--- config.mk ---
export PLATFORM = ihp-sg13g2
export DESIGN_NAME = transpose_sequencer_flat
export DESIGN_NICKNAME = d
export VERILOG_FILES = /design/src/rtl/transpose_sequencer_if.sv /design/src/rtl/transpose_sequencer.sv /design/src/flat_wrapper.sv
export SDC_FILE = /design/constraint.sdc
export NUM_CORES = 1
export LEC_CHECK = 0
export BUFFER_PORTS_ARGS = -buffer_cell sg13g2_buf_2
export CORE_ASPECT_RATIO = 0.9
export CORE_MARGIN = 24
export CORE_UTILIZATION = 63
export CTS_CLUSTER_SIZE = 6
export DETAILED_ROUTE_END_ITERATION = 8
export GPL_ROUTABILITY_DRIVEN = 0
export PLACE_DENSITY = 0.88
export SLEW_MARGIN = 20
export SYNTH_ARGS = -nofsm -noshare
export SYNTH_HDL_FRONTEND = slang
export SYNTH_SLANG_ARGS = --single-unit
--- constraint.sdc ---
create_clock -name Clock -period 4.15 [get_ports Clock]
set_input_delay 1.0375 -clock Clock [delete_from_list [all_inputs] [get_ports Clock]]
set_output_delay 1.0375 -clock Clock [all_outputs]
set_load 0.005 [all_outputs]
--- src/rtl/transpose_sequencer_if.sv ---
// Memory bus and transposition-responder handshake seen by transpose_sequencer.
interface transpose_sequencer_if #(
  parameter int unsigned ADDR_W = 8
);
  logic              MemRead;
  logic              MemWrite;
  logic [ADDR_W-1:0] MemAddr;
  logic [31:0]       MemData;
  logic [31:0]       WrData;
  logic              Enable;
  logic [2:0]        Operation;
  logic [31:0]       Column1;
  logic [31:0]       Column2;
  logic [31:0]       Column3;
  logic [31:0]       Column4;
  logic              Done;
  logic [31:0]       NewRow1;
  logic [31:0]       NewRow2;
  logic [31:0]       NewRow3;
  logic [31:0]       NewRow4;

  modport master (
    output MemRead, MemWrite, MemAddr, WrData, Enable, Operation,
           Column1, Column2, Column3, Column4,
    input  MemData, Done, NewRow1, NewRow2, NewRow3, NewRow4
  );

  modport slave (
    input  MemRead, MemWrite, MemAddr, WrData, Enable, Operation,
           Column1, Column2, Column3, Column4,
    output MemData, Done, NewRow1, NewRow2, NewRow3, NewRow4
  );
endinterface

--- src/rtl/transpose_sequencer.sv ---
// Fetches a 4x4 matrix row by row, hands each row to the transposition unit and writes
// the column-ordered result back. Define TSEQ_TIMEOUT_EN to build the responder timeout.
module transpose_sequencer #(
  parameter int unsigned SRC_BASE = 0,
  parameter int unsigned DST_BASE = 16,
  parameter int unsigned ADDR_W   = 8,
  parameter int unsigned TIMEOUT  = 8
) (
  input  logic                 Clock,
  input  logic                 ClearAll,
  input  logic                 Start,
  output logic                 Busy,
  output logic                 Finished,
  output logic                 Error,
  transpose_sequencer_if.master bus
);
  localparam logic [2:0] S_IDLE   = 3'd0;
  localparam logic [2:0] S_READ   = 3'd1;
  localparam logic [2:0] S_ISSUE  = 3'd2;
  localparam logic [2:0] S_WAIT   = 3'd3;
  localparam logic [2:0] S_WRITE  = 3'd4;
  localparam logic [2:0] S_FINISH = 3'd5;
  localparam logic [2:0] S_ERROR  = 3'd6;
  localparam logic [2:0] OP_TRANSPOSE = 3'b100;

  logic [2:0]        state_q, state_d;
  logic [1:0]        row_q, row_d;
  logic [3:0]        cnt_q, cnt_d;
  logic [31:0]       col_q [4];
  logic [31:0]       tbuf_q [16];
  logic [31:0]       new_row [4];
  logic              busy_d, finished_d, mem_read_d, mem_write_d, enable_d;
  logic              mem_read_q, mem_write_q, enable_q;
  logic [2:0]        op_d, op_q;
  logic [ADDR_W-1:0] addr_d, addr_q;
  logic [31:0]       wr_data_d, wr_data_q;

`ifdef TSEQ_TIMEOUT_EN
  localparam int unsigned TO_W = (TIMEOUT > 1) ? $clog2(TIMEOUT) : 1;
  logic [TO_W-1:0] wait_q;
  logic            timeout_hit;
  assign timeout_hit = (wait_q == TO_W'(TIMEOUT - 1));
`endif

  assign new_row[0] = bus.NewRow1;
  assign new_row[1] = bus.NewRow2;
  assign new_row[2] = bus.NewRow3;
  assign new_row[3] = bus.NewRow4;

  // Next state, then every output computed for the cycle being entered so the ports stay registered.
  always_comb begin
    state_d = state_q;
    row_d   = row_q;
    cnt_d   = cnt_q;
    case (state_q)
      S_IDLE: if (Start) begin
        state_d = S_READ;
        row_d   = '0;
        cnt_d   = '0;
      end
      S_READ: begin
        if (cnt_q == 4'd4) begin
          state_d = S_ISSUE;
          cnt_d   = '0;
        end else begin
          cnt_d = cnt_q + 4'd1;
        end
      end
      S_ISSUE: state_d = S_WAIT;
      S_WAIT: begin
        if (bus.Done) begin
          cnt_d = '0;
          if (row_q == 2'd3) begin
            state_d = S_WRITE;
          end else begin
            state_d = S_READ;
            row_d   = row_q + 2'd1;
          end
        end
`ifdef TSEQ_TIMEOUT_EN
        else if (timeout_hit) begin
          state_d = S_ERROR;
        end
`endif
      end
      S_WRITE: begin
        if (cnt_q == 4'd15) begin
          state_d = S_FINISH;
          cnt_d   = '0;
        end else begin
          cnt_d = cnt_q + 4'd1;
        end
      end
      default: state_d = S_IDLE;
    endcase

    busy_d      = (state_d == S_READ) || (state_d == S_ISSUE) ||
                  (state_d == S_WAIT) || (state_d == S_WRITE);
    finished_d  = (state_d == S_FINISH);
    mem_read_d  = (state_d == S_READ) && !cnt_d[2];
    mem_write_d = (state_d == S_WRITE);
    enable_d    = (state_d == S_ISSUE);
    op_d        = enable_d ? OP_TRANSPOSE : 3'b000;
    addr_d      = '0;
    wr_data_d   = '0;
    if (mem_read_d) begin
      addr_d = ADDR_W'(SRC_BASE) + ADDR_W'({row_d, cnt_d[1:0]});
    end
    if (mem_write_d) begin
      addr_d    = ADDR_W'(DST_BASE) + ADDR_W'(cnt_d);
      wr_data_d = tbuf_q[cnt_d];
    end
  end

  // Read data lands one cycle after its strobe, so READ slot c fills row register c-1.
  always_ff @(posedge Clock) begin
    if (ClearAll) begin
      state_q     <= S_IDLE;
      row_q       <= '0;
      cnt_q       <= '0;
      Busy        <= 1'b0;
      Finished    <= 1'b0;
      mem_read_q  <= 1'b0;
      mem_write_q <= 1'b0;
      enable_q    <= 1'b0;
      op_q        <= 3'b000;
      addr_q      <= '0;
      wr_data_q   <= '0;
      for (int c = 0; c < 4; c++) col_q[c] <= '0;
    end else begin
      state_q     <= state_d;
      row_q       <= row_d;
      cnt_q       <= cnt_d;
      Busy        <= busy_d;
      Finished    <= finished_d;
      mem_read_q  <= mem_read_d;
      mem_write_q <= mem_write_d;
      enable_q    <= enable_d;
      op_q        <= op_d;
      addr_q      <= addr_d;
      wr_data_q   <= wr_data_d;
      if (state_q == S_READ && cnt_q != 4'd0) begin
        col_q[2'(cnt_q - 4'd1)] <= bus.MemData;
      end
    end
  end

  // Returned row r becomes column r of the buffer; contents need no reset.
  always_ff @(posedge Clock) begin
    if (!ClearAll && state_q == S_WAIT && bus.Done) begin
      for (int k = 0; k < 4; k++) tbuf_q[{2'(k), row_q}] <= new_row[k];
    end
  end

`ifdef TSEQ_TIMEOUT_EN
  always_ff @(posedge Clock) begin
    if (ClearAll) begin
      wait_q <= '0;
      Error  <= 1'b0;
    end else begin
      wait_q <= (state_q == S_WAIT && state_d == S_WAIT) ? wait_q + TO_W'(1) : '0;
      if (state_q == S_IDLE && Start) begin
        Error <= 1'b0;
      end else if (state_d == S_ERROR) begin
        Error <= 1'b1;
      end
    end
  end
`else
  // Responder timeout not built; Error is constant 0.
  assign Error = 1'b0 & (TIMEOUT != 32'd0);
`endif

  assign bus.MemRead   = mem_read_q;
  assign bus.MemWrite  = mem_write_q;
  assign bus.MemAddr   = addr_q;
  assign bus.WrData    = wr_data_q;
  assign bus.Enable    = enable_q;
  assign bus.Operation = op_q;
  assign bus.Column1   = col_q[0];
  assign bus.Column2   = col_q[1];
  assign bus.Column3   = col_q[2];
  assign bus.Column4   = col_q[3];
endmodule

--- src/flat_wrapper.sv ---
// flat-port wrapper written by rule: the top's interface ports become plain ports
module transpose_sequencer_flat 
#(
  parameter int unsigned SRC_BASE = 0,
  parameter int unsigned DST_BASE = 16,
  parameter int unsigned ADDR_W   = 8,
  parameter int unsigned TIMEOUT  = 8
)
  (Clock, ClearAll, Start, Busy, Finished, Error, bus_MemRead, bus_MemWrite, bus_MemAddr, bus_WrData, bus_Enable, bus_Operation, bus_Column1, bus_Column2, bus_Column3, bus_Column4, bus_MemData, bus_Done, bus_NewRow1, bus_NewRow2, bus_NewRow3, bus_NewRow4);
  transpose_sequencer_if #(.ADDR_W(ADDR_W)) bus_i ();
  input  logic Clock;
  input  logic ClearAll;
  input  logic Start;
  output logic Busy;
  output logic Finished;
  output logic Error;
  output wire logic [$bits(bus_i.MemRead)-1:0] bus_MemRead;
  output wire logic [$bits(bus_i.MemWrite)-1:0] bus_MemWrite;
  output wire logic [$bits(bus_i.MemAddr)-1:0] bus_MemAddr;
  output wire logic [$bits(bus_i.WrData)-1:0] bus_WrData;
  output wire logic [$bits(bus_i.Enable)-1:0] bus_Enable;
  output wire logic [$bits(bus_i.Operation)-1:0] bus_Operation;
  output wire logic [$bits(bus_i.Column1)-1:0] bus_Column1;
  output wire logic [$bits(bus_i.Column2)-1:0] bus_Column2;
  output wire logic [$bits(bus_i.Column3)-1:0] bus_Column3;
  output wire logic [$bits(bus_i.Column4)-1:0] bus_Column4;
  input wire logic [$bits(bus_i.MemData)-1:0] bus_MemData;
  input wire logic [$bits(bus_i.Done)-1:0] bus_Done;
  input wire logic [$bits(bus_i.NewRow1)-1:0] bus_NewRow1;
  input wire logic [$bits(bus_i.NewRow2)-1:0] bus_NewRow2;
  input wire logic [$bits(bus_i.NewRow3)-1:0] bus_NewRow3;
  input wire logic [$bits(bus_i.NewRow4)-1:0] bus_NewRow4;
  assign bus_MemRead = bus_i.MemRead;
  assign bus_MemWrite = bus_i.MemWrite;
  assign bus_MemAddr = bus_i.MemAddr;
  assign bus_WrData = bus_i.WrData;
  assign bus_Enable = bus_i.Enable;
  assign bus_Operation = bus_i.Operation;
  assign bus_Column1 = bus_i.Column1;
  assign bus_Column2 = bus_i.Column2;
  assign bus_Column3 = bus_i.Column3;
  assign bus_Column4 = bus_i.Column4;
  assign bus_i.MemData = bus_MemData;
  assign bus_i.Done = bus_Done;
  assign bus_i.NewRow1 = bus_NewRow1;
  assign bus_i.NewRow2 = bus_NewRow2;
  assign bus_i.NewRow3 = bus_NewRow3;
  assign bus_i.NewRow4 = bus_NewRow4;
  transpose_sequencer #(.SRC_BASE(SRC_BASE), .DST_BASE(DST_BASE), .ADDR_W(ADDR_W), .TIMEOUT(TIMEOUT)) u_core (.Clock(Clock), .ClearAll(ClearAll), .Start(Start), .Busy(Busy), .Finished(Finished), .Error(Error), .bus(bus_i));
endmodule
--- ihp-sg13g2_excerpts/config.mk ---
# Some lines of ihp-sg13g2/config.mk
# The design's config.mk overrides what is set with ?=.
export DONT_USE_CELLS += \
sg13g2_lgcp_1 \
sg13g2_sighold \
sg13g2_slgcp_1 \
sg13g2_dfrbp_2
export CORE_MARGIN ?= 17.5
export PLACE_DENSITY ?= 0.65
export MIN_ROUTING_LAYER    ?= Metal2
export MAX_ROUTING_LAYER    ?= Metal5
--- ihp-sg13g2_excerpts/tech.lef ---
# Some lines of ihp-sg13g2/lef/sg13g2_tech.lef
LAYER Metal1
  TYPE ROUTING ;
  DIRECTION HORIZONTAL ;
  PITCH 0.42 ;
  WIDTH 0.16 ;
END Metal1
LAYER Metal2
  TYPE ROUTING ;
  DIRECTION VERTICAL ;
  PITCH 0.48 ;
  WIDTH 0.20 ;
END Metal2
LAYER Metal3
  TYPE ROUTING ;
  DIRECTION HORIZONTAL ;
  PITCH 0.42 ;
  WIDTH 0.20 ;
END Metal3
LAYER Metal4
  TYPE ROUTING ;
  DIRECTION VERTICAL ;
  PITCH 0.48 ;
  WIDTH 0.20 ;
END Metal4
LAYER Metal5
  TYPE ROUTING ;
  DIRECTION HORIZONTAL ;
  PITCH 0.42 ;
  WIDTH 0.20 ;
END Metal5
# Some lines of ihp-sg13g2/lef/sg13g2_stdcell.lef
SITE CoreSite
  CLASS CORE ;
  SIZE 0.48 BY 3.78 ;
END CoreSite
--- ihp-sg13g2_excerpts/setRC.tcl ---
# Some lines of ihp-sg13g2/setRC.tcl
# Resistance in kohm and capacitance in pF, per um of wire. Final timing uses extracted values instead.
set_layer_rc -layer Metal2 -resistance 2.53519E-03 -capacitance 1.69121E-04
set_layer_rc -layer Metal3 -resistance 1.54329E-03 -capacitance 1.82832E-04
set_layer_rc -layer Metal4 -resistance 6.31424E-04 -capacitance 1.66454E-04
set_layer_rc -layer Metal5 -resistance 6.84051E-04 -capacitance 8.57431E-05
set_wire_rc -signal -resistance 2.07259E-03 -capacitance 1.73072E-04
set_wire_rc -clock -resistance 2.48603E-03 -capacitance 1.44812E-04
--- ihp-sg13g2_excerpts/cells.lib ---
/* Parts of the Liberty data used for synthesis and timing (excerpt, values as in the source).
   Cells: for some kinds of gate, the type with the most instances after synthesis (run 1). Some
   cells of the worst setup path after synthesis (run 1) are included. Delay tables are given for
   some arcs of that path, cut to the rows and columns near its slews and loads. Where several
   tables fit an arc's edges, the slowest sets its delay; tables that set no delay on this path are
   left out. The other tables are samples, cut to their first index points. Other cells, attributes
   and tables are omitted. */
/* ihp-sg13g2/lib/sg13g2_stdcell_typ_1p20V_25C.lib */
library (sg13g2_stdcell_typ_1p20V_25C) {
  delay_model : table_lookup;
  capacitive_load_unit (1,pf);
  leakage_power_unit : "1pW";
  time_unit : "1ns";
  voltage_unit : "1V";
  nom_temperature : 25;
  nom_voltage : 1.2;
  operating_conditions (sg13g2_stdcell_typ_1p20V_25C) {
    process : 1;
    temperature : 25;
    voltage : 1.2;
  }
  power_lut_template (POWER_7x7ds1) {
    variable_1 : input_transition_time;
    variable_2 : total_output_net_capacitance;
  }
  lu_table_template (TIMING_DELAY_7x7ds1) {
    variable_1 : input_net_transition;
    variable_2 : total_output_net_capacitance;
  }
  power_lut_template (passive_POWER_7x1ds1) {
    variable_1 : input_transition_time;
  }
  cell (sg13g2_a221oi_1) {
    area : 14.5152;
    pin (Y) {
      direction : "output";
      function : "!((A1*A2)+(B1*B2)+C1)";
      max_capacitance : 0.3;
      timing () {
        related_pin : "B1";
        timing_sense : negative_unate;
        timing_type : combinational;
        when : "(A1 * !A2 * B2 * !C1)";
        cell_rise (TIMING_DELAY_7x7ds1) {
          index_1 ("0.0186, 0.0966, 0.174");
          index_2 ("0.001, 0.0234, 0.039");
          values ( \
            "0.0954356, 0.296232, 0.433787", \
            "0.122105, 0.32595, 0.464102", \
            "0.141586, 0.351917, 0.490416" \
          );
        }
      }
    }
    pin (A1) {
      direction : "input";
      capacitance : 0.00296655;
    }
    pin (A2) {
      direction : "input";
      capacitance : 0.00300247;
    }
    pin (B1) {
      direction : "input";
      capacitance : 0.00292453;
    }
    pin (B2) {
      direction : "input";
      capacitance : 0.00302059;
    }
    pin (C1) {
      direction : "input";
      capacitance : 0.0028559;
    }
  }
  cell (sg13g2_and2_1) {
    area : 9.072;
    pin (X) {
      direction : "output";
      function : "(A*B)";
      max_capacitance : 0.3;
      timing () {
        related_pin : "A";
        timing_sense : positive_unate;
        timing_type : combinational;
        cell_rise (TIMING_DELAY_7x7ds1) {
          index_1 ("0.0186, 0.0966");
          index_2 ("0.001, 0.0234");
          values ( \
            "0.0662975, 0.135082", \
            "0.0984872, 0.168245" \
          );
        }
      }
    }
    pin (A) {
      direction : "input";
      capacitance : 0.00254256;
    }
    pin (B) {
      direction : "input";
      capacitance : 0.00253612;
    }
  }
  cell (sg13g2_buf_16) {
    area : 45.36;
    pin (X) {
      direction : "output";
      function : "A";
      max_capacitance : 4.8;
      timing () {
        related_pin : "A";
        timing_sense : positive_unate;
        timing_type : combinational;
        cell_rise (TIMING_DELAY_7x7ds1) {
          index_1 ("0.0186, 0.0966, 0.174");
          index_2 ("0.001, 0.3744, 0.624");
          values ( \
            "0.0559696, 0.129942, 0.174003", \
            "0.09361, 0.168776, 0.212744", \
            "0.118026, 0.195208, 0.238981" \
          );
        }
      }
    }
    pin (A) {
      direction : "input";
      capacitance : 0.0170499;
    }
  }
  cell (sg13g2_dfrbpq_1) {
    area : 48.9888;
    cell_leakage_power : 510.516;
    pin (Q) {
      direction : "output";
      function : "IQ";
      max_capacitance : 0.3;
    }
    pin (CLK) {
      direction : "input";
      capacitance : 0.00276968;
      internal_power () {
        rise_power (passive_POWER_7x1ds1) {
          index_1 ("0.0186, 0.0966");
          values ( \
            "0.0110468, 0.0106605" \
          );
        }
      }
    }
    pin (D) {
      direction : "input";
      capacitance : 0.00141962;
    }
    pin (RESET_B) {
      direction : "input";
      capacitance : 0.00508666;
    }
    ff (IQ,IQN) {
      clear : "RESET_B'";
      clocked_on : "CLK";
      next_state : "D";
    }
  }
  cell (sg13g2_inv_1) {
    area : 5.4432;
    cell_leakage_power : 63.0032;
    pin (Y) {
      direction : "output";
      function : "!(A)";
      max_capacitance : 0.3;
    }
    pin (A) {
      direction : "input";
      capacitance : 0.00286745;
    }
  }
  cell (sg13g2_mux2_1) {
    area : 18.144;
    pin (X) {
      direction : "output";
      function : "(!S*A0)+(S*A1)";
      max_capacitance : 0.3;
      timing () {
        related_pin : "S";
        timing_sense : negative_unate;
        timing_type : combinational;
        when : "(A0 * !A1)";
        cell_fall (TIMING_DELAY_7x7ds1) {
          index_1 ("0.0186, 0.0966");
          index_2 ("0.001, 0.0234, 0.039");
          values ( \
            "0.138607, 0.204684, 0.240811", \
            "0.171992, 0.237997, 0.274246" \
          );
        }
      }
    }
    pin (A0) {
      direction : "input";
      capacitance : 0.00278055;
    }
    pin (A1) {
      direction : "input";
      capacitance : 0.00288461;
    }
    pin (S) {
      direction : "input";
      capacitance : 0.00505031;
    }
  }
  cell (sg13g2_nand2_1) {
    area : 7.2576;
    cell_leakage_power : 81.2456;
    pin (Y) {
      direction : "output";
      function : "!(A*B)";
      max_capacitance : 0.3;
    }
    pin (A) {
      direction : "input";
      capacitance : 0.00288593;
    }
    pin (B) {
      direction : "input";
      capacitance : 0.00297812;
    }
  }
  cell (sg13g2_nand2_2) {
    area : 10.8864;
    pin (Y) {
      direction : "output";
      function : "!(A*B)";
      max_capacitance : 0.6;
      timing () {
        related_pin : "B";
        timing_sense : negative_unate;
        timing_type : combinational;
        cell_fall (TIMING_DELAY_7x7ds1) {
          index_1 ("0.0186, 0.0966");
          index_2 ("0.001, 0.0468");
          values ( \
            "0.0335398, 0.133185", \
            "0.0573555, 0.170153" \
          );
        }
      }
    }
    pin (A) {
      direction : "input";
      capacitance : 0.00559162;
    }
    pin (B) {
      direction : "input";
      capacitance : 0.00571313;
    }
  }
  cell (sg13g2_nand2b_1) {
    area : 9.072;
    pin (Y) {
      direction : "output";
      function : "!(!A_N*B)";
      max_capacitance : 0.3;
      timing () {
        related_pin : "A_N";
        timing_sense : positive_unate;
        timing_type : combinational;
        cell_rise (TIMING_DELAY_7x7ds1) {
          index_1 ("0.0186, 0.0966");
          index_2 ("0.001, 0.0234");
          values ( \
            "0.0520899, 0.117563", \
            "0.0854411, 0.151485" \
          );
        }
      }
    }
    pin (A_N) {
      direction : "input";
      capacitance : 0.00224218;
    }
    pin (B) {
      direction : "input";
      capacitance : 0.00302537;
    }
  }
  cell (sg13g2_nand4_1) {
    area : 10.8864;
    pin (Y) {
      direction : "output";
      function : "!(A*B*C*D)";
      max_capacitance : 0.3;
      timing () {
        related_pin : "B";
        timing_sense : negative_unate;
        timing_type : combinational;
        cell_fall (TIMING_DELAY_7x7ds1) {
          index_1 ("0.0186, 0.0966");
          index_2 ("0.001, 0.0234");
          values ( \
            "0.0712232, 0.249198", \
            "0.0971045, 0.281225" \
          );
        }
      }
    }
    pin (A) {
      direction : "input";
      capacitance : 0.00287103;
    }
    pin (B) {
      direction : "input";
      capacitance : 0.00301034;
    }
    pin (C) {
      direction : "input";
      capacitance : 0.00302907;
    }
    pin (D) {
      direction : "input";
      capacitance : 0.00299934;
    }
  }
  cell (sg13g2_o21ai_1) {
    area : 9.072;
    cell_leakage_power : 126.64;
    pin (Y) {
      direction : "output";
      function : "!((A1+A2)*B1)";
      max_capacitance : 0.3;
      internal_power () {
        related_pin : "B1";
        rise_power (POWER_7x7ds1) {
          index_1 ("0.0186, 0.0966, 0.174");
          index_2 ("0.001, 0.0234");
          values ( \
            "0.00172614, 0.00224959", \
            "0.00156982, 0.00200902", \
            "0.00172095, 0.00186158" \
          );
        }
      }
    }
    pin (A1) {
      direction : "input";
      capacitance : 0.00337155;
    }
    pin (A2) {
      direction : "input";
      capacitance : 0.0033406;
    }
    pin (B1) {
      direction : "input";
      capacitance : 0.00320963;
    }
  }
}
Cells and area after synthesis (run 1), for the excerpt's cell types
- cells by type (library cell ; number ; area (sq um)):
    dfrbpq_1 ; 691 ; 33851.3
    o21ai_1 ; 428 ; 3882.8
    nand2_1 ; 327 ; 2373.2
    inv_1 ; 325 ; 1769.0
    mux2_1 ; 323 ; 5860.5
    nand2b_1 ; 71 ; 644.1
    a221oi_1 ; 68 ; 987.0
    nand4_1 ; 33 ; 359.3
    buf_16 ; 14 ; 635.0
    and2_1 ; 9 ; 81.6
    nand2_2 ; 3 ; 32.7
    other types (24) ; 671 ; 6736.2
    total ; 2963 ; 57212.8

Worst setup path after synthesis (run 1), arc by arc
OpenSTA, ideal clock, no wires.
- path kind: input -> register
- input arrival: 1.0375 ns
- arcs (library cell ; timing arc ; edge in and out ; input transition (ns) ; load capacitance (pF) ; arc delay (ns)):
    buf_4 ; A to X ; rise to rise ; 0.0000 ; 0.0202 ; 0.0766
    nand2b_1 ; A_N to Y ; rise to rise ; 0.0367 ; 0.0055 ; 0.0729
    and2_1 ; A to X ; rise to rise ; 0.0382 ; 0.0090 ; 0.0992
    nand2_2 ; B to Y ; rise to fall ; 0.0503 ; 0.0150 ; 0.0754
    a221oi_1 ; B1 to Y ; fall to rise ; 0.0610 ; 0.0039 ; 0.1358
    buf_4 ; A to X ; rise to rise ; 0.1181 ; 0.0414 ; 0.1546
    buf_16 ; A to X ; rise to rise ; 0.0606 ; 0.1561 ; 0.1072
    buf_16 ; A to X ; rise to rise ; 0.0536 ; 0.0510 ; 0.0828
    mux2_1 ; S to X ; rise to fall ; 0.0281 ; 0.0030 ; 0.1487
    a22oi_1 ; A2 to Y ; fall to rise ; 0.0355 ; 0.0031 ; 0.0803
    nand4_1 ; B to Y ; rise to fall ; 0.0687 ; 0.0014 ; 0.0913
- arrival: 2.1623 ns
- required time: 4.0167 ns
- path slack: 1.8544 ns

==> qor.txt, run 1 <==
======================================================================================
Number of nets with antenna violations after routing                                 0
Clock insertion delay at the later pin of the skew report                      0.39 ns
Buffer and inverter count on the worst path                                          4
Peak supply drop                                                               5.20 mV
Num rows                                                                            74
Filler cells                                                                      2789
Pin count of the biggest net entering global routing                                17
Io pins                                                                            341
Clock sink count                                                                   691
Kind of path behind the tightest hold check                                 reg -> reg
Setup Fix Bufs, Post-CTS                                                             0
Crit share post-route                                                            0.747
Initial core utilization                                                         0.645
Synthesized area divided by synthesized cell count                            19.3 µm²
CTS tree                                                                         built
Antenna violations before repair                                                     0
Final critical-path setup slack                                                1.05 ns
Clock slew at the register clock pins of the worst setup and hold paths        0.02 ns
Setup Slack @ Placement                                                       0.776 ns
Netlist area before placement                                               0.0572 mm²
Worst hold-check slack                                                        0.297 ns
Fin nets                                                                          4390
Worst Path Required                                                            4.40 ns
Fraction of power spent switching nets                                           0.158
Hold-fix buffers, CTS                                                                0
Sw power                                                                       2850 µW
Max Fanout on Critical Path                                                          8
Clk root buf                                                                    buf_16
Fmax                                                                           322 MHz
Portion of total power attributed to combinational logic                         0.025
Number of max-fanout violations in the final report                                  1
Wire length of the first global-routing pass                                    209 mm
Count of mapped cells out of synthesis                                            2963
Worst path top cell family by delay                                       buffers and inverters
List of cells traversed by the critical path                              buf_2 > nand2b_1 > and2_1 > nand2_2 > a221oi_1 > buf_1 > buf_1 > buf_1 > mux2_1 > a22oi_1 > nand4_1
Final number of setup-violating endpoints                                            0
Part of the power in registers                                                   0.495
DRC Markers                                                                          0
PostCTS Resize Cnt                                                                   0
Unrepaired setup endpoints after global routing                                     no
Worst clock skew                                                             0.0125 ns
Routed wire length                                                              143 mm
Total GRT Usage                                                                  0.148
Well tap count                                                                       0
Area of the multi-input gates                                               0.0184 mm²
Number of warnings issued by yosys                                                   1
Number of library cell types mapped by synthesis                                    35
Drt first pass iters                                                                 5
Power per cell area                                                         250 mW/mm²
H-Tree Depth                                                                         5
Worst Path Class, Setup                                                      in -> reg
Area added between synthesis and finish                                          26.7%
Max incr delay on CP                                                           0.65 ns
Cell with the most instances on the worst path                                   buf_1
Max-cap violations                                                                   0
Tmin final                                                                     3.10 ns
CORE AREA                                                                   0.0887 mm²
Number of global-route vias before repair                                        26200
Violations in the final reports                                           fanout limit
Port bufs                                                                          334
Die area                                                                     0.122 mm²
Die Span Y                                                                      334 µm
Internal power component                                                      15300 µW
Die boundary width                                                              366 µm
Fin. Hold Viols                                                                      0
Worst-case register-to-register setup slack                                    1.28 ns
CP Launch Type                                                               input pin
Number of max-slew violations in the final report                                    0
GRT overflow                                                                         0
Diode count                                                                          0
Worst EP arrival                                                               3.35 ns
Share of the yosys chip area belonging to registers                              0.592
Deepest clock path buffer count                                                      4
Sequential standard cell area                                               0.0339 mm²
Slew margin rel.                                                                 0.684
Post-detailed-placement half-perimeter wirelength                              97.4 mm
Share of power burned in the clock network                                       0.480
Result of the run                                                         finished with violations
Total negative slack for setup checks                                             0 ns
Number of DRC violations after detailed-routing iteration 0                       2488
Total number of vias                                                             27200
Post-DR vias/cell                                                                 6.42
Critical Path Sink Type                                                       register
Post-Route Utilization                                                           0.817
Standard cell with the maximum stage delay on the critical path               a221oi_1
Number of synthesized register bits                                                691
Leakage power summed over all cells                                            1.68 µW
Number of CTS-inserted buffers                                                     165
Post-detailed-route wirelength per cell                                        33.6 µm
Proportion of layout cells with a drive suffix above 1                           0.129
Actual slew at the worst max-slew pin                                         0.793 ns
======================================================================================
sequential cells by signal, summed over array words and instances (netlist names):
signal and count:
u_core.bus.MemRead 1, u_core.row_q 2, u_core.cnt_q 4, u_core.bus.MemWrite 1
u_core.bus.MemAddr 5, u_core.Busy 1, u_core.Finished 1, u_core.state_q 3
u_core.tbuf_q 512, u_core.col_q 128, u_core.bus.Operation 1, u_core.bus.WrData 32
final timing paths:
| check | to | from | cells past startpoint |
|---|---|---|---|
| worst max register to register | u_core.bus.WrData[17]$_SDFF_PP0_ | u_core.state_q[0]$_SDFF_PP0_ | 11 |
| worst min register to register | u_core.col_q[1][7]$_SDFFCE_PN0P_ | u_core.col_q[1][7]$_SDFFCE_PN0P_ | 2 |
| worst max-delay path | u_core.bus.WrData[17]$_SDFF_PP0_ | bus_Done | 11 |
| worst min-delay path | u_core.col_q[1][7]$_SDFFCE_PN0P_ | u_core.col_q[1][7]$_SDFFCE_PN0P_ | 2 |
cell type report:
type	instances	share of cell area
Sequential cell	691	0.467
Multi-Input combinational cell	1692	0.254
Tie cell	697	0.0698
Timing Repair Buffer	653	0.0743
Clock inverter	2	0.000225
Clock buffer	177	0.111
Inverter	326	0.0245
metrics by stage:
step / instance area (µm²) / cells / total power, µW
after global placement: 64500 / 4059 / 9410
after global routing: 72500 / 4238 / 18400
final: 72500 / 4238 / 18100
after floorplan: 62300 / 3658 / 9240
after CTS: 72500 / 4238 / 18000
after detailed placement: 64500 / 4059 / 9420
placed cells by master, fill, tap and decap left out, types with 68 or more instances in the layout:
cell / Yosys / routed
dfrbpq_1: 691 / 691
tiehi: 1 / 691
o21ai_1: 428 / 428
buf_2: 100 / 348
nand2_1: 327 / 327
inv_1: 325 / 326
mux2_1: 323 / 323
buf_1: 91 / 303
buf_16: 14 / 177
a22oi_1: 161 / 161
nor3_1: 107 / 107
nand2b_1: 71 / 71
a21oi_1: 70 / 70
a221oi_1: 68 / 68
worst register-to-register path, stage by stage (launching register included):
cell and delay [ns]:
dfrbpq_1 0.24, buf_1 0.18, nor2_2 0.11, nand2_2 0.08, o21ai_1 0.18, a221oi_1 0.69
buf_1 0.34, buf_1 0.23, buf_1 0.26, mux2_1 0.22, a22oi_1 0.09, nand4_1 0.11
synth_stat cells (all sizes together):
master,number,share of area
a22oi,161,0.031
a21oi,71,0.011
nor3,107,0.017
or3,2,0.00044
tiehi,1,0.00013
nand4,33,0.0063
or2,6,0.00098
nor2b,6,0.0012
a221oi,68,0.017
a21o,4,0.00089
nor2,60,0.0079
o21ai,428,0.068
dfrbpq,691,0.59
and2,9,0.0014
inv,326,0.031
xnor2,1,0.00025
nand3b,2,0.00044
nand2b,73,0.012
mux2,324,0.10
tielo,1,0.00013
buf,252,0.055
nand2,330,0.042
nand3,7,0.0011
cell families (layout without fill, tap and decap cells):
group / Yosys count / in the layout / share of synthesized area
compound gates: 732 / 732 / 0.128
xor+xnor: 1 / 1 / 0.000254
buf+inv: 578 / 1158 / 0.0865
flops: 691 / 691 / 0.592
mux: 324 / 324 / 0.103
other cells: 2 / 697 / 0.000254
simple gates: 635 / 635 / 0.0906
routing by layer:
metal | track usage | vias up | wire length, µm
Metal1 | - | 12500 | -
Metal2 | 0.394 | 12900 | 74400
Metal3 | 0.194 | 1839 | 52100
Metal4 | 0.0264 | 28 | 15800
Metal5 | 0 | - | 264
power groups by stage:
stage / Combinational [µW] / Sequential [µW] / Clock, µW
finish: 456 / 8960 / 8700
global route: 499 / 8970 / 8930
CTS: 426 / 8960 / 8660
detailed placement: 408 / 9010 / 0
global placement: 398 / 9010 / 0
floorplan: 253 / 8990 / 0
No activity file was read; power rests on OpenSTA's default activity.
==> run 2: changes to the inputs <==
--- a/config.mk
+++ b/config.mk
@@ -8,11 +8,11 @@
 export BUFFER_PORTS_ARGS = -buffer_cell sg13g2_buf_2
 export CORE_ASPECT_RATIO = 0.9
 export CORE_MARGIN = 24
-export CORE_UTILIZATION = 63
+export CORE_UTILIZATION = 53
 export CTS_CLUSTER_SIZE = 6
 export DETAILED_ROUTE_END_ITERATION = 8
 export GPL_ROUTABILITY_DRIVEN = 0
-export PLACE_DENSITY = 0.88
+export PLACE_DENSITY = 0.78
 export SLEW_MARGIN = 20
 export SYNTH_ARGS = -nofsm -noshare
 export SYNTH_HDL_FRONTEND = slang
==> constraint.sdc (replaced) <==
create_clock -name Clock -period 2.7 [get_ports Clock]
set_input_delay 0.675 -clock Clock [delete_from_list [all_inputs] [get_ports Clock]]
set_output_delay 0.675 -clock Clock [all_outputs]
set_load 0.005 [all_outputs]
==> run 2 against run 1 <==
The run still ends with fanout limit unresolved; critical endpoint is now u_core.bus.WrData[15]$_SDFF_PP0_; sequential share of layout area fell by 0.47 points; clock skew increased by 0.00057 ns; register-to-register slack got worse by 0.83 ns; wire length down 9.3%; final area rose by 1.0%; critical path depth down 1; critical path type is now reg -> reg; worst setup slack got worse by 0.60 ns; die area grew 16%; flip-flop and latch count is the same.
==> qor.txt, run 2 (synthesis results as in run 1) <==
======================================================================================
Clk root buf                                                                    buf_16
Worst hold-check slack                                                        0.298 ns   +0.00135 ns
Reg-to-reg critical path startpoint                                       u_core.state_q[0]$_SDFF_PP0_
Total negative slack for setup checks                                             0 ns   unchanged
Setup Fix Bufs, Post-CTS                                                             0   unchanged
Fin. Hold Viols                                                                      0   unchanged
Deepest clock path buffer count                                                      4   unchanged
Diode count                                                                          0   unchanged
Worst EP arrival                                                               2.51 ns   -0.84 ns
Max Fanout on Critical Path                                                          7   -1
Die Span Y                                                                      360 µm   +7.7%
Number of max-fanout violations in the final report                                  1   unchanged
Post-DR vias/cell                                                                 5.79   -9.9%
Worst-case register-to-register setup slack                                    0.45 ns   -0.83 ns
Clock sink count                                                                   691   unchanged
CP Launch Type                                                                register
Clock insertion delay at the later pin of the skew report                      0.40 ns   about the same
Kind of path behind the tightest hold check                                 reg -> reg
Total GRT Usage                                                                  0.116   -0.0318
GRT overflow                                                                         0   unchanged
Commonest cells after routing, fill and taps aside                        dfrbpq_1, tiehi, o21ai_1, buf_2, nand2_1
Cell with the most instances on the worst path                                   buf_1
Worst Path Required                                                            2.96 ns   -1.44 ns
Standard cell with the maximum stage delay on the critical path                 a21o_1
Capturing element of the worst setup path                                 u_core.bus.WrData[15]$_SDFF_PP0_
Leakage power summed over all cells                                            2.62 µW   +55%
Unrepaired setup endpoints after global routing                                     no
Proportion of layout cells with a drive suffix above 1                           0.142   +0.0129
Worst R2R Path Depth                                                                10   -1
Peak supply drop                                                               14.8 mV   +180%
Fmax                                                                           445 MHz
Setup Slack @ Placement                                                       0.256 ns   -0.520 ns
Num rows                                                                            81   +9.5%
CTS tree                                                                         built
Well tap count                                                                       0   unchanged
Clock slew at the register clock pins of the worst setup and hold paths        0.02 ns   about the same
H-Tree Depth                                                                         5   unchanged
Initial core utilization                                                         0.540   -0.105
Post-detailed-placement half-perimeter wirelength                              98.9 mm   +1.5%
Tmin final                                                                     2.25 ns
Violations in the final reports                                           fanout limit
Slew margin rel.                                                                 0.767   +0.0837
Number of DRC violations after detailed-routing iteration 0                       1591   -36%
Antenna violations before repair                                                     0   unchanged
Wire length of the first global-routing pass                                    190 mm   -9.0%
Critical Path Start                                                       u_core.state_q[0]$_SDFF_PP0_
Pin count of the biggest net entering global routing                                17   unchanged
Top register by number of flip-flops                                      u_core.tbuf_q
Hold-fix buffers, CTS                                                                0   unchanged
DRC Markers                                                                          0   unchanged
Power per cell area                                                         379 mW/mm²   +52%
Result of the run                                                         finished with violations
PostCTS Resize Cnt                                                                   0   unchanged
Port bufs                                                                          334   unchanged
Filler cells                                                                      4641   +66%
Crit Reg-Reg Endpoint                                                     u_core.bus.WrData[15]$_SDFF_PP0_
Crit share post-route                                                            0.832
Max incr delay on CP                                                           0.36 ns   -0.29 ns
Total number of vias                                                             24800   -9.0%
Io pins                                                                            341   unchanged
Routed wire length                                                              129 mm   -9.3%
Fin nets                                                                          4434   +1.0%
Number of CTS-inserted buffers                                                     165   unchanged
Die boundary width                                                              394 µm   +7.8%
Final critical-path setup slack                                               0.454 ns   -0.595 ns
Number of nets with antenna violations after routing                                 0   unchanged
Actual slew at the worst max-slew pin                                         0.583 ns   -0.210 ns
Post-detailed-route wirelength per cell                                        30.2 µm   -10%
Critical Path Sink Type                                                       register
Number of global-route vias before repair                                        25000   -4.7%
Worst clock skew                                                             0.0131 ns   +0.000574 ns
Number of flip-flops under the largest register name                               512   unchanged
Final number of setup-violating endpoints                                            0   unchanged
Area added between synthesis and finish                                          28.0%
List of cells traversed by the critical path                              buf_1 > nand2b_2 > nand2b_2 > o21ai_1 > a21o_1 > buf_1 > buf_1 > a221oi_1 > o21ai_1 > nand4_1
Number of max-slew violations in the final report                                    0   unchanged
CORE AREA                                                                    0.106 mm²   +19%
Worst Path Class, Setup                                                     reg -> reg
Drt first pass iters                                                                 5   unchanged
Max-cap violations                                                                   0   unchanged
Die area                                                                     0.142 mm²   +16%
======================================================================================
-- run 2: changes by cell type in the layout (fill, tap and decap cells not counted) --
cell   change
buf_2     +38
buf_8     +20
buf_1     -17
buf_4      +3
-- run 2: per-stage QoR --
stage	power (µW)	cells	instance area [µm²]	utilization
final	27700	4282	73300	0.691
after global routing	28300	4282	73300	0.691
after global placement	14500	4102	65200	0.615
after detailed placement	14500	4103	65200	0.615
after CTS	27700	4282	73300	0.691
after floorplan	14200	3658	62300	-
-- run 2: critical path, delay by kind of cell, from the launching register on --
kind | cells | cell delay (ns)
AOI/OAI and AO/OA | 4 | 0.91
buffers and inverters | 3 | 0.63
and+or+nand+nor | 3 | 0.34
DFF | 1 | 0.22
-- run 2: report_power, final --
group / switching [µW] / internal, µW / total [µW]
combinational: 423 / 254 / 677
sequential: 80.4 / 13700 / 13800
clock: 3770 / 9520 / 13300
-- run 2: area by class of cell --
cell class | instances | area, µm² | area share
sequential | 691 | 33900 | 0.462
clock inverter | 2 | 16.3 | 0.000223
timing repair buffer | 697 | 6120 | 0.0836
clock buffer | 177 | 8030 | 0.110
inverter | 326 | 1780 | 0.0242
multi-input combinational | 1692 | 18400 | 0.251
tie | 697 | 5060 | 0.0691
-- run 2: worst min path at each step --
| stage | start | to | cells after the start |
|---|---|---|---|
| finish | u_core.col_q[1][10]$_SDFFCE_PN0P_ | u_core.col_q[1][10]$_SDFFCE_PN0P_ | 2 |
| floorplan | u_core.tbuf_q[7][0]$_DFFE_PP_ | u_core.tbuf_q[7][0]$_DFFE_PP_ | 2 |
| detailed placement | u_core.col_q[0][12]$_SDFFCE_PN0P_ | u_core.col_q[0][12]$_SDFFCE_PN0P_ | 2 |
| global placement | u_core.col_q[1][24]$_SDFFCE_PN0P_ | u_core.col_q[1][24]$_SDFFCE_PN0P_ | 2 |
| CTS | u_core.col_q[0][18]$_SDFFCE_PN0P_ | u_core.col_q[0][18]$_SDFFCE_PN0P_ | 2 |
| global route | u_core.tbuf_q[6][12]$_DFFE_PP_ | u_core.tbuf_q[6][12]$_DFFE_PP_ | 2 |
-- run 2: routing by layer --
| metal | routed length, µm | track usage |
|---|---|---|
| Metal2 | 68700 | 0.295 |
| Metal3 | 54600 | 0.178 |
| Metal5 | 34 | 0 |
| Metal4 | 6010 | 0.00449 |
==> run 3: changes to the inputs <==
--- a/config.mk
+++ b/config.mk
@@ -5,14 +5,15 @@
 export SDC_FILE = /design/constraint.sdc
 export NUM_CORES = 1
 export LEC_CHECK = 0
+export ABC_AREA = 1
 export BUFFER_PORTS_ARGS = -buffer_cell sg13g2_buf_2
 export CORE_ASPECT_RATIO = 0.9
 export CORE_MARGIN = 24
-export CORE_UTILIZATION = 53
+export CORE_UTILIZATION = 59
 export CTS_CLUSTER_SIZE = 6
 export DETAILED_ROUTE_END_ITERATION = 8
 export GPL_ROUTABILITY_DRIVEN = 0
-export PLACE_DENSITY = 0.78
+export PLACE_DENSITY = 0.82
 export SLEW_MARGIN = 20
 export SYNTH_ARGS = -nofsm -noshare
 export SYNTH_HDL_FRONTEND = slang
==> constraint.sdc (replaced) <==
create_clock -name Clock -period 2.27 [get_ports Clock]
set_input_delay 0.5675 -clock Clock [delete_from_list [all_inputs] [get_ports Clock]]
set_output_delay 0.5675 -clock Clock [all_outputs]
set_load 0.005 [all_outputs]
==> run 3 against run 2 <==
The run still ends with fanout limit unresolved; final area is 6.8% higher; critical path depth is 4 higher; first-iteration DRC count is 45% higher; flip-flop and latch count stayed put; combinational power is 73% higher; register-to-register slack worse by 0.27 ns; die area is 2.8% lower; critical endpoint is now u_core.bus.WrData[20]$_SDFF_PP0_; sequential share of layout area is 2.9 points lower.
==> qor.txt, run 3 <==
======================================================================================
Fin. Hold Viols                                                                      0   unchanged
Antenna violations before repair                                                     0   unchanged
Max-cap violations                                                                   0   unchanged
Slew margin rel.                                                                 0.788   +0.0204
Number of CTS-inserted buffers                                                     165   unchanged
Top FF cell, synth                                                            dfrbpq_1
Sequential standard cell area                                               0.0339 mm²   unchanged
Tmin final                                                                     2.09 ns   -0.156 ns
Area added between synthesis and finish                                          26.9%
Largest area contributor in the netlist                                       dfrbpq_1
Die area                                                                     0.138 mm²   -2.8%
Commonest cells after routing, fill and taps aside                        dfrbpq_1, tiehi, nand2_1, o21ai_1, nand3_1
Portion of total power attributed to combinational logic                         0.034   +0.010
Internal power component                                                      28500 µW   +21%
Filler cells                                                                      4169   -10%
Peak supply drop                                                               13.0 mV   -12%
Total GRT Usage                                                                  0.133   +0.0165
Crit Reg-Reg Endpoint                                                     u_core.bus.WrData[20]$_SDFF_PP0_
Number of nets with antenna violations after routing                                 0   unchanged
Clock insertion delay at the later pin of the skew report                      0.40 ns   about the same
Worst Path Class, Setup                                                     reg -> reg
Post-DR vias/cell                                                                 5.89   +1.7%
DR WL Metal3                                                                   60.8 mm   +11%
Routed length on Metal2                                                        74.6 mm   +8.6%
CTS tree                                                                         built
Number of flip-flops under the largest register name                               512   unchanged
Actual slew at the worst max-slew pin                                         0.532 ns   -0.0510 ns
Number of non-filler instances in the completed layout                            5159   +20%
Clock slew at the register clock pins of the worst setup and hold paths        0.02 ns   about the same
Sw power                                                                       5370 µW   +26%
Number of DRC violations after detailed-routing iteration 0                       2305   +45%
Diode count                                                                          0   unchanged
Dpl cells                                                                         4978   +21%
Crit share post-route                                                            0.921   +0.0888
Critical Path Sink Type                                                       register
Post-detailed-route wirelength per cell                                        28.1 µm   -7.0%
Final number of setup-violating endpoints                                            0   unchanged
Part of the power in registers                                                   0.497   about the same
Max Fanout on Critical Path                                                          8   +1
Number of global-route vias before repair                                        29500   +18%
Leading cell type by number of instances after synthesis                      dfrbpq_1
Count of mapped cells out of synthesis                                            3747   +26%
Routed wire length                                                              145 mm   +12%
Post-detailed-placement half-perimeter wirelength                               105 mm   +6.4%
Drt first pass iters                                                                 5   unchanged
Number of warnings issued by yosys                                                   1   unchanged
Share of power burned in the clock network                                       0.468   -0.011
Port bufs                                                                          334   unchanged
CORE AREA                                                                    0.103 mm²   -2.9%
Fin nets                                                                          5311   +20%
Capturing element of the worst setup path                                 u_core.bus.WrData[20]$_SDFF_PP0_
Io pins                                                                            341   unchanged
Die Span Y                                                                      355 µm   -1.4%
H-Tree Depth                                                                         5   unchanged
Violations in the final reports                                           fanout limit
Worst R2R Path Depth                                                                14   +4
Post-Route Utilization                                                           0.760   +0.0689
Proportion of layout cells with a drive suffix above 1                           0.160   +0.0187
Initial core utilization                                                         0.599   +0.0593
Kind of path behind the tightest hold check                                 reg -> reg
Main area contributors after synthesis                                    dfrbpq_1, o21ai_1, nand3_1
Hold-fix buffers, CTS                                                                0   unchanged
Fmax                                                                           478 MHz   +7.5%
Netlist area before placement                                               0.0617 mm²   +7.8%
Die boundary width                                                              389 µm   -1.4%
Wire length on Metal4                                                          9.10 mm   +51%
Worst hold-check slack                                                        0.282 ns   -0.0163 ns
Area fraction of the dominant cell type after synthesis                          0.549   -0.0428
Critical Path Start                                                       u_core.state_q[0]$_SDFF_PP0_
Worst clock skew                                                             0.0140 ns   +0.000940 ns
List of most frequent post-synthesis cells                                dfrbpq_1, nand2_1, o21ai_1, nand3_1, inv_1
Number of max-fanout violations in the final report                                  1   unchanged
Number of max-slew violations in the final report                                    0   unchanged
Synthesized area divided by synthesized cell count                            16.5 µm²   -15%
Unrepaired setup endpoints after global routing                                     no
Reg-to-reg critical path startpoint                                       u_core.state_q[0]$_SDFF_PP0_
Power per cell area                                                         433 mW/mm²   +14%
Top register by number of flip-flops                                      u_core.tbuf_q
GRT overflow                                                                         0   unchanged
Number of library cell types mapped by synthesis                                    29   -17%
DRC Markers                                                                          0   unchanged
Total number of vias                                                             30400   +23%
Leakage power summed over all cells                                            2.15 µW   -18%
CP Launch Type                                                                register
Pin count of the biggest net entering global routing                                17   unchanged
Well tap count                                                                       0   unchanged
Clock sink count                                                                   691   unchanged
Share of the yosys chip area belonging to registers                              0.549   -0.0428
Deepest clock path buffer count                                                      4   unchanged
Wire length of the first global-routing pass                                    216 mm   +14%
Worst Path Required                                                            2.53 ns   -0.43 ns
Number of synthesized register bits                                                691   unchanged
Worst EP arrival                                                               2.35 ns   -0.16 ns
Fraction of power spent switching nets                                           0.159   +0.00448
Area of the multi-input gates                                               0.0218 mm²   +19%
Clk root buf                                                                    buf_16
Num rows                                                                            80   -1.2%
Worst-case register-to-register setup slack                                    0.18 ns   -0.27 ns
Result of the run                                                         finished with violations
======================================================================================
-- run 3: worst max-delay path, stage by stage, from the launching register on --
cell and delay, ns:
dfrbpq_1 0.21, nor2_2 0.11, nand2b_1 0.09, nand3_1 0.16, nand2_1 0.14, nand2_2 0.14, buf_8 0.13, buf_8 0.08
buf_1 0.18, buf_2 0.19, nand2b_1 0.07, nand3_1 0.08, nand3_1 0.07, nand3_1 0.19, a21oi_2 0.09
-- run 3: what timing repair did --
| item | CTS | global route |
|---|---|---|
| setup endpoints to repair | 0 | 4 |
| setup buffers | 0 | 2 |
| resized for setup | 0 | 1 |
-- run 3: worst min path at each step --
| stage | start | end | slack [ns] | cells after the start |
|---|---|---|---|---|
| 2_1_floorplan | u_core.tbuf_q[12][7]$_DFFE_PP_ | u_core.tbuf_q[12][7]$_DFFE_PP_ | 0.27 | 2 |
| 3_3_place_gp | u_core.tbuf_q[2][7]$_DFFE_PP_ | u_core.tbuf_q[2][7]$_DFFE_PP_ | 0.27 | 2 |
| 3_5_place_dp | u_core.tbuf_q[0][1]$_DFFE_PP_ | u_core.tbuf_q[0][1]$_DFFE_PP_ | 0.28 | 2 |
| 4_1_cts | u_core.tbuf_q[2][1]$_DFFE_PP_ | u_core.tbuf_q[2][1]$_DFFE_PP_ | 0.29 | 2 |
| 5_1_grt | u_core.tbuf_q[4][4]$_DFFE_PP_ | u_core.tbuf_q[4][4]$_DFFE_PP_ | 0.30 | 2 |
| 6_report | u_core.tbuf_q[3][27]$_DFFE_PP_ | u_core.tbuf_q[3][27]$_DFFE_PP_ | 0.28 | 2 |
-- run 3: power by group through the flow --
stage | Clock (µW) | Combinational (µW) | Sequential [µW]
floorplan | 0 | 735 | 16900
global placement | 0 | 1080 | 16900
detailed placement | 0 | 1100 | 16900
CTS | 15800 | 1120 | 16800
global route | 16300 | 1280 | 16800
finish | 15900 | 1170 | 16800
-- run 3: final cells by class --
type / count / share of cell area
Clock buffer: 177 / 0.103
Clock inverter: 2 / 0.000209
Inverter: 379 / 0.0266
Multi-Input combinational cell: 2368 / 0.279
Sequential cell: 691 / 0.433
Tie cell: 697 / 0.0647
Timing Repair Buffer: 845 / 0.0941
-- run 3: logic make-up after synthesis --
family,share of synthesized area
flip-flops,0.549
other,0.000235
multiplexers,0.00736
buffers and inverters,0.0968
AO/OA/AOI/OAI,0.0997
XOR/XNOR,0.000471
AND/OR/NAND/NOR,0.247
-- run 3: stage by stage --
step | setup WS, ns | TNS, ns | cell area [µm²] | total power, µW
after global placement | -0.0928 | -0.136 | 70200 | 18000
final | 0.180 | 0 | 78200 | 33900
after global routing | 0.000485 | 0 | 78200 | 34500
after floorplan | 0.571 | 0 | 66700 | 17600
after CTS | 0.171 | 0 | 78200 | 33800
after detailed placement | -0.148 | -0.880 | 70200 | 18000
-- run 3: routing by layer --
layer	GRT usage	vias up	share of wire
Metal1	-	14900	-
Metal3	0.197	1282	0.42
Metal4	0.00685	23	0.063
Metal2	0.340	14100	0.51
Metal5	0.000769	-	0.0027
